## config.mk

```make
export PLATFORM = asap7
export DESIGN_NAME = store_fifo
export DESIGN_NICKNAME = d
export VERILOG_FILES = /design/src/rtl/mmio_store_checker_pkg.sv /design/src/rtl/mmio_store_checker_store_fifo.sv
export SDC_FILE = /design/constraint.sdc
export NUM_CORES = 1
export LEC_CHECK = 0
export BUFFER_PORTS_ARGS = -buffer_cell BUFx2_ASAP7_75t_R
export CAP_MARGIN = 20
export CORE_ASPECT_RATIO = 0.7
export CORE_MARGIN = 0.75
export CORE_UTILIZATION = 65
export CORNER = TC
export DETAILED_ROUTE_END_ITERATION = 16
export PLACE_DENSITY = 0.95
export SYNTH_ARGS = -nofsm -noshare
export SYNTH_HDL_FRONTEND = slang
export SYNTH_SLANG_ARGS = --single-unit
```

## constraint.sdc

```tcl
# times in ps, capacitances in fF
create_clock -name clk -period 810 [get_ports clk]
set_input_delay 40.5 -clock clk [delete_from_list [all_inputs] [get_ports clk]]
set_output_delay 40.5 -clock clk [all_outputs]
set_load 0.5 [all_outputs]
```

## src/rtl/mmio_store_checker_pkg.sv

```systemverilog
// Shared types for the MIPS store checker: verdict states, status word layout and
// the store record carried through the capture FIFO.
package mmio_check_pkg;

  typedef enum logic [1:0] {
    RUN  = 2'd0,
    PASS = 2'd1,
    FAIL = 2'd2
  } check_state_t;

  localparam int unsigned DONE_BIT    = 0;
  localparam int unsigned PASS_BIT    = 1;
  localparam int unsigned TIMEOUT_BIT = 2;
  localparam int unsigned DROP_LSB    = 8;

  typedef struct packed {
    logic [31:0] addr;
    logic [31:0] data;
  } store_rec_t;

  function automatic logic [31:0] status_word(input logic       done,
                                              input logic       pass,
                                              input logic       timeout,
                                              input logic [7:0] drop);
    logic [31:0] w;
    w                = '0;
    w[DONE_BIT]      = done;
    w[PASS_BIT]      = pass;
    w[TIMEOUT_BIT]   = timeout;
    w[DROP_LSB +: 8] = drop;
    return w;
  endfunction

endpackage

```

## src/rtl/mmio_store_checker_store_fifo.sv

```systemverilog
// First-word-fall-through FIFO of store records; head reads zero while empty.
module store_fifo
  import mmio_check_pkg::*;
#(
  parameter int unsigned DEPTH = 4
) (
  input  logic       clk,
  input  logic       reset,
  input  logic       push,
  input  logic       pop,
  input  store_rec_t wr_rec,
  output store_rec_t head,
  output logic       full,
  output logic       empty
);

  localparam int unsigned AW = $clog2(DEPTH);

  store_rec_t      mem [DEPTH];
  logic [AW:0]     wr_ptr;
  logic [AW:0]     rd_ptr;
  logic            push_en;
  logic            pop_en;

  assign empty = (wr_ptr == rd_ptr);
  assign full  = (wr_ptr[AW] != rd_ptr[AW]) && (wr_ptr[AW-1:0] == rd_ptr[AW-1:0]);

  // A pop frees the slot the same edge, so push into a full FIFO succeeds alongside it.
  assign pop_en  = pop && !empty;
  assign push_en = push && (!full || pop_en);

  assign head = empty ? '0 : mem[rd_ptr[AW-1:0]];

  always_ff @(posedge clk) begin
    if (reset) begin
      wr_ptr <= '0;
      rd_ptr <= '0;
    end else begin
      if (push_en) wr_ptr <= wr_ptr + 1'b1;
      if (pop_en)  rd_ptr <= rd_ptr + 1'b1;
    end
  end

  always_ff @(posedge clk) begin
    if (push_en) mem[wr_ptr[AW-1:0]] <= wr_rec;
  end

endmodule

```

==> summary.txt, run 1 <==
Run status
  – Run status: finished clean

Clocking
  – Worst-path clk slew: about 17 ps
  – CTS tree: built
  – Worst-Skew Late Latency: 100 ps
  – Post-CTS Setup Bufs: 0
  – CTS Buffer Depth: 3
  – Root Driver: BUFx4
  – H-tree depth: 1
  – CTS buffer count: 29
  – Clock Sinks: 264

GRT
  – Total GRT Usage: about 14%
  – Vias in the first global route: 12900
  – Largest net degree at the start of global routing: approximately 140
  – Grt total ovfl: 0
  – First-pass GRT wire length: approximately 6.3 mm

STA
  – Period utilization: 73.8%
  – Skew final: approximately 7.5 ps
  – Fin Setup TNS: 0 ps
  – Max-slew headroom: 8.27%
  – Worst Tran Pin Value: slightly below 300 ps
  – Final hold violation count: 0
  – RSZ-0062 raised after global routing: no
  – Finish-stage setup viols: 0
  – Fmax: roughly 1700 MHz
  – Pins Over Slew Limit: 0
  – Fin crit period: roughly 600 ps

Power and ir drop
  – Worst IR Drop VDD: roughly 2000 uV
  – Leakage: about 0.18 uW
  – PwrDens: 6510 nW/um^2

Synth
  – Compound-cell area share of the yosys netlist: 29.3%
  – Synthesized flop and latch total: 264
  – Sequential area share after synthesis: 41.5%
  – Mapped cell area: roughly 190 sq um
  – Largest family of logic cells by synthesized area: compound AO/OA/AOI/OAI gates
  – Yosys cell types: 26
  – Average cell area after synthesis: ~0.12 sq um
  – Post-synthesis simple-gate area fraction: between 15 and 20%
  – Syn_nets: 1595
  – Xor-xnor portion of the synthesized cell area: less than 1%
  – Syn Inst Count: 1527
  – Share of synthesized registers carrying an async set or reset: 0%
  – Synth Warn #: 1
  – Ys flop type: DFFHQNx1
  – Adder-cell share of the synthesized area: 0%

Placed design
  – Port buffer count: 133
  – Global placement routability congestion: 0.556
  – Post-DP HPWL: 2.06 mm

Route
  – Post-Route WL: 4.05 mm
  – ANT nets after route: 0
  – First-pass detailed-route iteration total: 4
  – # DRC: 0
  – Via density: around 7.6
  – Initial drt markers: between 400 and 500
  – WL/cell: about 2.1 um
  – Routed via count: approximately 14000

Final layout
  – Diodes inserted: 0
  – Fillcell total: 1308
  – Most frequent cells in the layout: BUFx2 (350), INVx1 (263), DFFHQNx1 (262), AND3x1 (134), OA211x2 (132)
  – Most common cell after layout, fill and taps aside: BUFx2
  – Fin util: approximately three quarters
  – Area Overhead vs Synth: 13.9%
  – Fin nets: around 1800
  – Share of cells above drive strength 1: 41.5%

Critical path
  – Worst setup path class: reg -> out
  – Critical Path RT: 770 ps
  – CP endpoint kind: primary output
  – CP Max Fanout: 65
  – Crit start category: register
  – Worst path arrival time: 558 ps

Floorplan
  – Initial Util: ~66%
  – Rows: 52
  – Core Area: 283 sq um
  – Chip Width: roughly 22 um
  – Area of the die: 339 sq um
  – I/O pin total: around 130
  – Die height: ~16 um

Min path
  – Hold Path Class: in -> reg

Flow run
  – MaxCap Viol Count: 0
kinds of logic after synthesis:
kind of cell | count (synthesis)
buf+inv | 394
simple gates | 340
xor+xnor | 6
flops | 264
compound gates | 523
synth_stat cells (12+ instances only):
cell	n	area (sq um)
AOI21x1	64	7.46
BUFx2	92	6.71
BUFx6f	22	3.21
AO21x2	69	7.04
NAND2x1	130	11.4
AND3x1	134	11.7
BUFx3	12	1.05
OA211x2	132	15.4
DFFHQNx1	264	77.0
AO21x1	126	11.0
INVx1	264	11.5
OA21x2	129	13.2
OR3x1	69	6.04
through the flow:
step                      total power [uW]  hold slack (ps)  setup slack (ps)  instances  cell area (sq um)
after floorplan                        984             48.7               543       1527                186
after global placement                1040             67.0               321       1645                188
after detailed placement              1050             67.2               318       1645                188
after CTS                             1370           0.0440               227       1879                209
after global routing                  1410           0.0154               203       1907                211
final                                 1380             1.86               212       1907                211
flip-flops by register name (all words and copies together), names as in the netlist, named ones only:
register	count
mem	256
rd_ptr	3
wr_ptr	3
timing repair:
item	in CTS	in global routing
hold buffers	181	26
gates resized for setup	0	0
endpoints found under the hold margin	264	30
final timing paths:
check,startpoint,to,slack (ps),depth (start not counted)
max,register,head[31],212,4
min,wr_rec[26],mem[3][26]$_DFFE_PP_,2,4
max reg2reg,wr_ptr[1]$_SDFFE_PP0P_,mem[1][49]$_DFFE_PP_,316,5
min reg2reg,mem[2][2]$_DFFE_PP_,mem[2][2]$_DFFE_PP_,67,2
critical path: stages (launching register included):
cell      delay (ps)
DFFHQNx2         144
INVx2            145
OA211x2           96
OA21x2            28
BUFx2             20
per-layer routing:
layer  GRT usage [%]  vias to the layer above  wire [um]
M7                 0                        -          0
M6                 0                        0          0
M5              2.38                        0         96
M4              2.58                      115        684
M3              27.4                     1240       1890
M2              35.1                     7560       1380
M1                 -                     5574          -
power by group:
| group | switching (uW) | leakage (uW) | internal (uW) |
|---|---|---|---|
| Combinational | 172 | 0.113 | 249 |
| Clock | 136 | 0.00963 | 163 |
| Sequential | 72.8 | 0.0607 | 582 |
layout make-up:
class | count | area [sq um] | area share (%)
Timing Repair Buffer | 353 | 26.9 | 12.7
Clock buffer | 51 | 7.25 | 3.43
Inverter | 264 | 11.6 | 5.47
Sequential cell | 264 | 77.0 | 36.4
Multi-Input combinational cell | 869 | 85.5 | 40.4
Clock inverter | 2 | 0.190 | 0.0897
Tap cell | 104 | 3.03 | 1.43
(Power assumes the default switching activity.)
==> run 2: changes to the inputs <==
- ABC_AREA: default -> 1
- CORE_UTILIZATION: 65 -> 61
- PLACE_DENSITY: 0.95 -> 0.94
- clock period: 810 -> 560 ps (I/O delays scaled with it)
==> run 2 against run 1 <==
Against the previous run:
- utilization is 8.0 points lower
- clock power rose by 26%
- first-iteration DRC count down 32%
- non-clock buffer count is 66 lower
- synthesized cell count is 9.9% higher
- critical path type unchanged
- largest power group unchanged
==> summary.txt, run 2 <==
Run status
  – Run status: finished clean

Min path
  – Hold Path Depth: 4 (unchanged)
  – Hold Path Class: in -> reg
  – Worst hold endpoint: rd_ptr[2]$_SDFFE_PP0P_
  – HP Start: pop

Route
  – Via density: 7.74 (+1.9%)
  – First-pass detailed-route iteration total: 4 (unchanged)
  – WL/cell: 2.19 um (+3.3%)
  – ANT nets after route: 0 (unchanged)
  – Post-Route WL: 4.29 mm (+5.9%)
  – Initial drt markers: 290 (-32%)
  – Routed via count: 15100 (+4.4%)
  – # DRC: 0 (unchanged)

STA
  – Fin crit period: approximately 460 ps
  – Pins Over Slew Limit: 0 (unchanged)
  – Finish-stage setup viols: 0 (unchanged)
  – RSZ-0062 raised after global routing: no
  – Skew final: 6.39 ps (-1.13 ps)
  – Fin Setup TNS: 0 ps (unchanged)
  – Hold slack: 5.88 ps (+4.01 ps)
  – Max-slew headroom: 21.1% (+13 points)
  – Fmax: approximately 2200 MHz
  – Period utilization: between 80% and 90%
  – Final hold violation count: 0 (unchanged)
  – Worst Tran Pin Value: 252 ps (-41.1 ps)

GRT
  – Grt total ovfl: 0 (unchanged)
  – Largest net degree at the start of global routing: 129 (-5.8%)
  – First-pass GRT wire length: 6.92 mm (+9.6%)
  – Vias in the first global route: 14100 (+8.7%)
  – Total GRT Usage: 12.3% (-1.6 points)

Floorplan
  – Chip Width: 24.3 um (+12%)
  – Core Area: 356 sq um (+26%)
  – Rows: 58 (+12%)
  – Die height: 17.4 um (+11%)
  – Area of the die: 423 sq um (+25%)
  – I/O pin total: 134 (unchanged)
  – Initial Util: 62.1% (-3.5 points)

Critical path
  – Critical Path RT: 532 ps (-237 ps)
  – Reg2Reg Capture Point: mem[0][39]$_DFFE_PP_
  – CP max-delay cell: NAND2x1
  – CP startpoint: rd_ptr[0]$_SDFFE_PP0P_
  – Worst R2R Path Depth: 8 (+3)
  – R2r setup slk: 129 ps (-187 ps)
  – Critical Path, Cell by Cell: XOR2x2 > NOR2x1 > NAND2x1 > BUFx6f > OA21x2 > BUFx2
  – Worst setup path class: reg -> out
  – CP Max Fanout: 28 (-57%)
  – CP endpoint kind: primary output
  – Crit start category: register
  – Worst path arrival time: 432 ps (-125 ps)
  – Max incr delay on CP: 87 ps (-58 ps)
  – Reg2reg start: rd_ptr[0]$_SDFFE_PP0P_

Clocking
  – Worst-path clk slew: 17 ps (about the same)
  – Worst-Skew Late Latency: 82 ps (-18 ps)
  – CTS buffer count: 15 (-48%)
  – Clock Sinks: 264 (unchanged)
  – CTS Buffer Depth: 3 (unchanged)
  – Root Driver: BUFx8
  – H-tree depth: 1 (unchanged)
  – CTS tree: built
  – Post_cts resized: 0 (unchanged)

Synth
  – Average cell area after synthesis: 0.132 sq um (+8.5%)
  – Synth Warn #: 1 (unchanged)
  – Post-synth top area share: 34.8% (-6.7 points)
  – Largest area contributor in the netlist: DFFHQNx1
  – Yosys cell types: 22 (-15%)
  – Sequential area share after synthesis: 34.8% (-6.7 points)
  – Synthesized flop and latch total: 264 (unchanged)
  – Most common library cells after synthesis: DFFHQNx1 (264), INVx1 (203), NAND2x1 (202)
  – Most frequent cell after synthesis: DFFHQNx1
  – Mapped cell area: 221 sq um (+19%)
  – Syn_nets: 1746 (+9.5%)
  – Top cells by area, synth: DFFHQNx1 (35%), NAND3x1 (14%), OAI21x1 (10%), OA21x2 (8.9%), NAND2x1 (8.0%)
  – Share of synthesized registers carrying an async set or reset: 0% (unchanged)
  – Ys flop type: DFFHQNx1
  – Syn Inst Count: 1678 (+9.9%)

Placed design
  – Global placement routability congestion: 0.539 (-3.1%)
  – Post-DP HPWL: 2.43 mm (+18%)
  – Port buffer count: 133 (unchanged)
  – Inst Count DP: 1796 (+9.2%)

Power and ir drop
  – Leakage: 0.190 uW (+3.9%)
  – PwrDens: 8120 nW/um^2 (+25%)
  – Worst IR Drop VDD: 3130 uV (+60%)
  – Total design power: 1930 uW (+40%)

Final layout
  – Largest register FFs: 256 (unchanged)
  – Fin cells: 1955 (+2.5%)
  – Most frequent cells in the layout: BUFx2 (270), DFFHQNx1 (262), NAND2x1 (202), INVx1 (199), OAI21x1 (195)
  – Share of cells above drive strength 1: 28.1% (-13 points)
  – Area Overhead vs Synth: 7.34%
  – Diodes inserted: 0 (unchanged)
  – Most common cell after layout, fill and taps aside: BUFx2
  – Fin nets: 1901 (+2.8%)

Flow run
  – MaxCap Viol Count: 0 (unchanged)
==> run 2: how the worst max path moves through the flow <==
stage / endpoint / slack [ps] / cells after the start
after floorplan: head[21] / 283 / 6
after global placement: head[56] / 199 / 6
after detailed placement: head[29] / 196 / 6
after CTS: head[59] / 106 / 6
after global routing: head[59] / 90 / 6
final: head[59] / 100 / 6
==> run 2: final cells by class <==
cell class	count	area, sq um
Multi-Input combinational cell	1062	120
Clock buffer	21	5.03
Fill cell	1645	119
Inverter	203	9.00
Timing Repair Buffer	287	23.0
Tap cell	116	3.38
Clock inverter	2	0.146
Sequential cell	264	77.0
==> run 2: per-layer routing <==
metal	vias to the layer above	wire length [um]	track usage, %
M1	5778	-	-
M2	8302	1570	29.9
M3	944	2130	25.4
M4	106	486	2.46
M5	0	100	1.75
M6	0	0	0
M7	-	0	0
==> run 2: worst max-delay path: cells and delay by family, from the launching register on <==
| kind | cells | cell delay, ps |
|---|---|---|
| AND/OR/NAND/NOR | 2 | 107 |
| XOR/XNOR | 1 | 50 |
| AO/OA/AOI/OAI | 1 | 34 |
| buffers and inverters | 2 | 71 |
| flip-flops | 1 | 71 |
==> run 2: timing repair <==
action                    in CTS  in global routing
hold endpoints to repair     264                  0
hold buffers                 134                  0
setup buffers                  0                  0
==> run 2: logic make-up after synthesis <==
logic type / share of synthesized area, %
DFF: 34.8
xor gates and xnor gates: 0.363
AOI/OAI and AO/OA: 28.9
and+or+nand+nor: 24.9
buffers and inverters: 11.0
==> run 2: power breakdown <==
group	internal (uW)	total (uW)	switching, uW	leakage (uW)
Sequential	807	891	83.9	0.0601
Combinational	300	661	361	0.122
Clock	187	376	190	0.00779
==> run 2: through the flow <==
step	utilization, %	area [sq um]	worst slack (ps)
after floorplan	-	221	283
after global placement	62.3	222	199
after detailed placement	62.3	222	196
after CTS	66.5	237	106
after global routing	66.7	237	90.3
final	66.7	237	99.6
==> run 3: changes to the inputs <==
- CORE_UTILIZATION: 61 -> 55
- PLACE_DENSITY: 0.94 -> 0.9
- clock period: 560 -> 390 ps (I/O delays scaled with it)
==> run 3 against run 2 <==
Against the previous run:
- worst setup slack got worse by 94 ps
- total power rose by 46%
- via count rose by 1.1%
- sequential share of layout area fell by 0.95 points
- count of clock-buffer cells in the layout rose by 2
- critical path type unchanged
- highest routed layer unchanged
==> summary.txt, run 3 (same netlist as run 2, synthesis figures left out) <==
Power and ir drop
  – PwrDens: 11500 nW/um^2 (+42%)
  – Comb power frac: 34.4% (about the same)
  – Worst IR Drop VDD: 4860 uV (+55%)
  – Clock Power Share: 20.4% (+0.9 points)
  – Leakage: 0.203 uW (+6.6%)
  – Net Sw Power: 923 uW (+45%)
  – Internal Power: 1900 uW (+47%)
  – Sequential group share of total power: 45.2% (-1.0 points)
  – Switching Share: 32.8% (-0.17 points)
  – Total design power: 2820 uW (+46%)

Floorplan
  – I/O pin total: 134 (unchanged)
  – Core Area: 394 sq um (+11%)
  – Area of the die: 466 sq um (+10%)
  – Die height: 18.3 um (+4.9%)
  – Rows: 61 (+5.2%)
  – Initial Util: 56.1% (-6.0 points)
  – Chip Width: 25.5 um (+5.0%)

Route
  – Routed via count: 15300 (+1.1%)
  – Initial drt markers: 304 (+4.8%)
  – M4 Wirelength: 478 um (-1.6%)
  – Highest Signal Layer: M5
  – M3 Routed Length: 2.23 mm (+4.7%)
  – # DRC: 0 (unchanged)
  – First-pass detailed-route iteration total: 4 (unchanged)
  – M2 WL: 1.61 mm (+2.7%)
  – Post-Route WL: 4.42 mm (+2.9%)
  – ANT nets after route: 0 (unchanged)
  – WL/cell: 2.18 um (-0.72%)
  – Via density: 7.54 (-2.5%)

GRT
  – Total GRT Usage: 11.3% (-1.0 points)
  – Grt total ovfl: 0 (unchanged)
  – Vias in the first global route: 14200 (+1.1%)
  – First-pass GRT wire length: 7.03 mm (+1.5%)
  – Largest net degree at the start of global routing: 129 (unchanged)

Final layout
  – Most common cell after layout, fill and taps aside: BUFx2
  – Most frequent cells in the layout: BUFx2 (320), DFFHQNx1 (262), NAND2x1 (201), INVx1 (199), OAI21x1 (195)
  – Multi-input gate area: 120 sq um (about the same)
  – Fin nets: 1965 (+3.4%)
  – Register Area: 77.0 sq um (unchanged)
  – Diodes inserted: 0 (unchanged)
  – Share of cells above drive strength 1: 30.7% (+2.6 points)
  – Largest register FFs: 256 (unchanged)
  – Fillcell total: 1800 (+9.4%)
  – Area Overhead vs Synth: 10.6%

Critical path
  – Max incr delay on CP: 78 ps (-9 ps)
  – CP endpoint kind: primary output
  – Worst setup path class: reg -> out
  – CP Max Fanout: 128 (+360%)
  – CP delay by family, top: buffers and inverters
  – R2r setup slk: 8 ps (-121 ps)
  – Worst path arrival time: 364 ps (-68 ps)
  – Cell mode on critical path: OA21x2
  – Critical Path RT: 371 ps (-162 ps)
  – Buf+Inv Stages, Crit Path: 2 (unchanged)
  – CP max-delay cell: DFFHQNx3
  – Crit start category: register
  – Critical Path, Cell by Cell: BUFx8 > OA21x2 > OA21x2 > BUFx2

Min path
  – Hold Path Class: in -> reg

Clocking
  – CTS tree: built
  – Worst-path clk slew: 19 ps (+2 ps)
  – CTS Buffer Depth: 3 (unchanged)
  – Worst-Skew Late Latency: 84 ps (+2 ps)
  – CTS buffer count: 15 (unchanged)
  – Clock Sinks: 264 (unchanged)
  – H-tree depth: 1 (unchanged)
  – Root Driver: BUFx8

Flow run
  – MaxCap Viol Count: 0 (unchanged)

Placed design
  – Global placement routability congestion: 0.531 (-1.6%)
  – Port buffer count: 133 (unchanged)
  – Post-DP HPWL: 2.53 mm (+4.2%)

STA
  – Fin crit period: roughly 380 ps
  – Max-slew headroom: 28.1% (+7.0 points)
  – Period utilization: a little over nine tenths
  – RSZ-0062 raised after global routing: no
  – Finish-stage setup viols: 0 (unchanged)
  – Fmax: between 2000 and 3000 MHz
  – Worst Tran Pin Value: 230 ps (-22.4 ps)
  – Skew final: 7.76 ps (+1.37 ps)
  – Fin Setup TNS: 0 ps (unchanged)
  – Final hold violation count: 0 (unchanged)
  – Pins Over Slew Limit: 0 (unchanged)

Run status
  – Run status: finished clean
run 3: cell types whose count changed in the layout (fill, tap and decap cells not counted), moves of 3 or more:
cell	before	now
BUFx2	270	320
BUFx24	2	6
BUFx3	3	11
BUFx6f	12	15
run 3: metal layers:
layer  global-route usage, %  up-vias
M7                         0        -
M6                         0        0
M5                      1.53        0
M4                      2.14      107
M3                      23.3      924
M2                      27.8     8354
M1                         -     5908
run 3: path summary, 6_finish.rpt:
check                         startpoint                     end  cells after the start
setup reg to reg  wr_ptr[0]$_SDFFE_PP0P_    mem[2][57]$_DFFE_PP_                      7
hold / removal                       pop  rd_ptr[0]$_SDFFE_PP0P_                      4
hold reg to reg     mem[3][51]$_DFFE_PP_    mem[3][51]$_DFFE_PP_                      1
setup / recovery                register                head[29]                      4
run 3: power groups by stage:
stage / clock [uW] / combinational, uW / sequential (uW)
6_report: 574 / 971 / 1280
5_1_grt: 598 / 1020 / 1280
4_1_cts: 575 / 963 / 1280
3_5_place_dp: 0 / 934 / 1300
3_3_place_gp: 0 / 919 / 1300
2_1_floorplan: 0 / 796 / 1290
run 3: worst reg2reg max path, stage by stage (launching register included):
cell and delay, ps:
DFFHQNx1 69, XOR2x2 46, NOR3x2 18, AOI21x1 23, BUFx24 38, BUFx24 46, NAND3x1 121, NAND2x1 13
run 3: area by class of cell:
cell class | count | share of cell area [%]
Clock buffer | 23 | 2.27
Inverter | 203 | 3.69
Multi-Input combinational cell | 1062 | 49.1
Timing Repair Buffer | 351 | 12.0
Clock inverter | 2 | 0.0596
Sequential cell | 264 | 31.5
Tap cell | 122 | 1.45
run 3: stage by stage:
| stage | instances | hold slack (ps) | util, % | worst slack [ps] | instance area [sq um] |
|---|---|---|---|---|---|
| 2_1_floorplan | 1678 | 25.6 | - | 114 | 221 |
| 3_3_place_gp | 1813 | 47.0 | 56.9 | 75.9 | 224 |
| 3_5_place_dp | 1813 | 46.6 | 56.9 | 69.6 | 224 |
| 4_1_cts | 2013 | 0.0483 | 61.6 | 2.29 | 243 |
| 5_1_grt | 2027 | 0.200 | 62.1 | 0.547 | 245 |
| 6_report | 2027 | 1.04 | 62.1 | 6.09 | 245 |
run 3: repair_timing:
action | 4_1_cts | 5_1_grt
setup buffers | 0 | 4
gates cloned | 0 | 1
pin swaps | 0 | 2
endpoints found under the setup margin | 59 | 117
endpoints found under the hold margin | 264 | 8
hold buffers | 175 | 8
resized for setup | 1 | 4
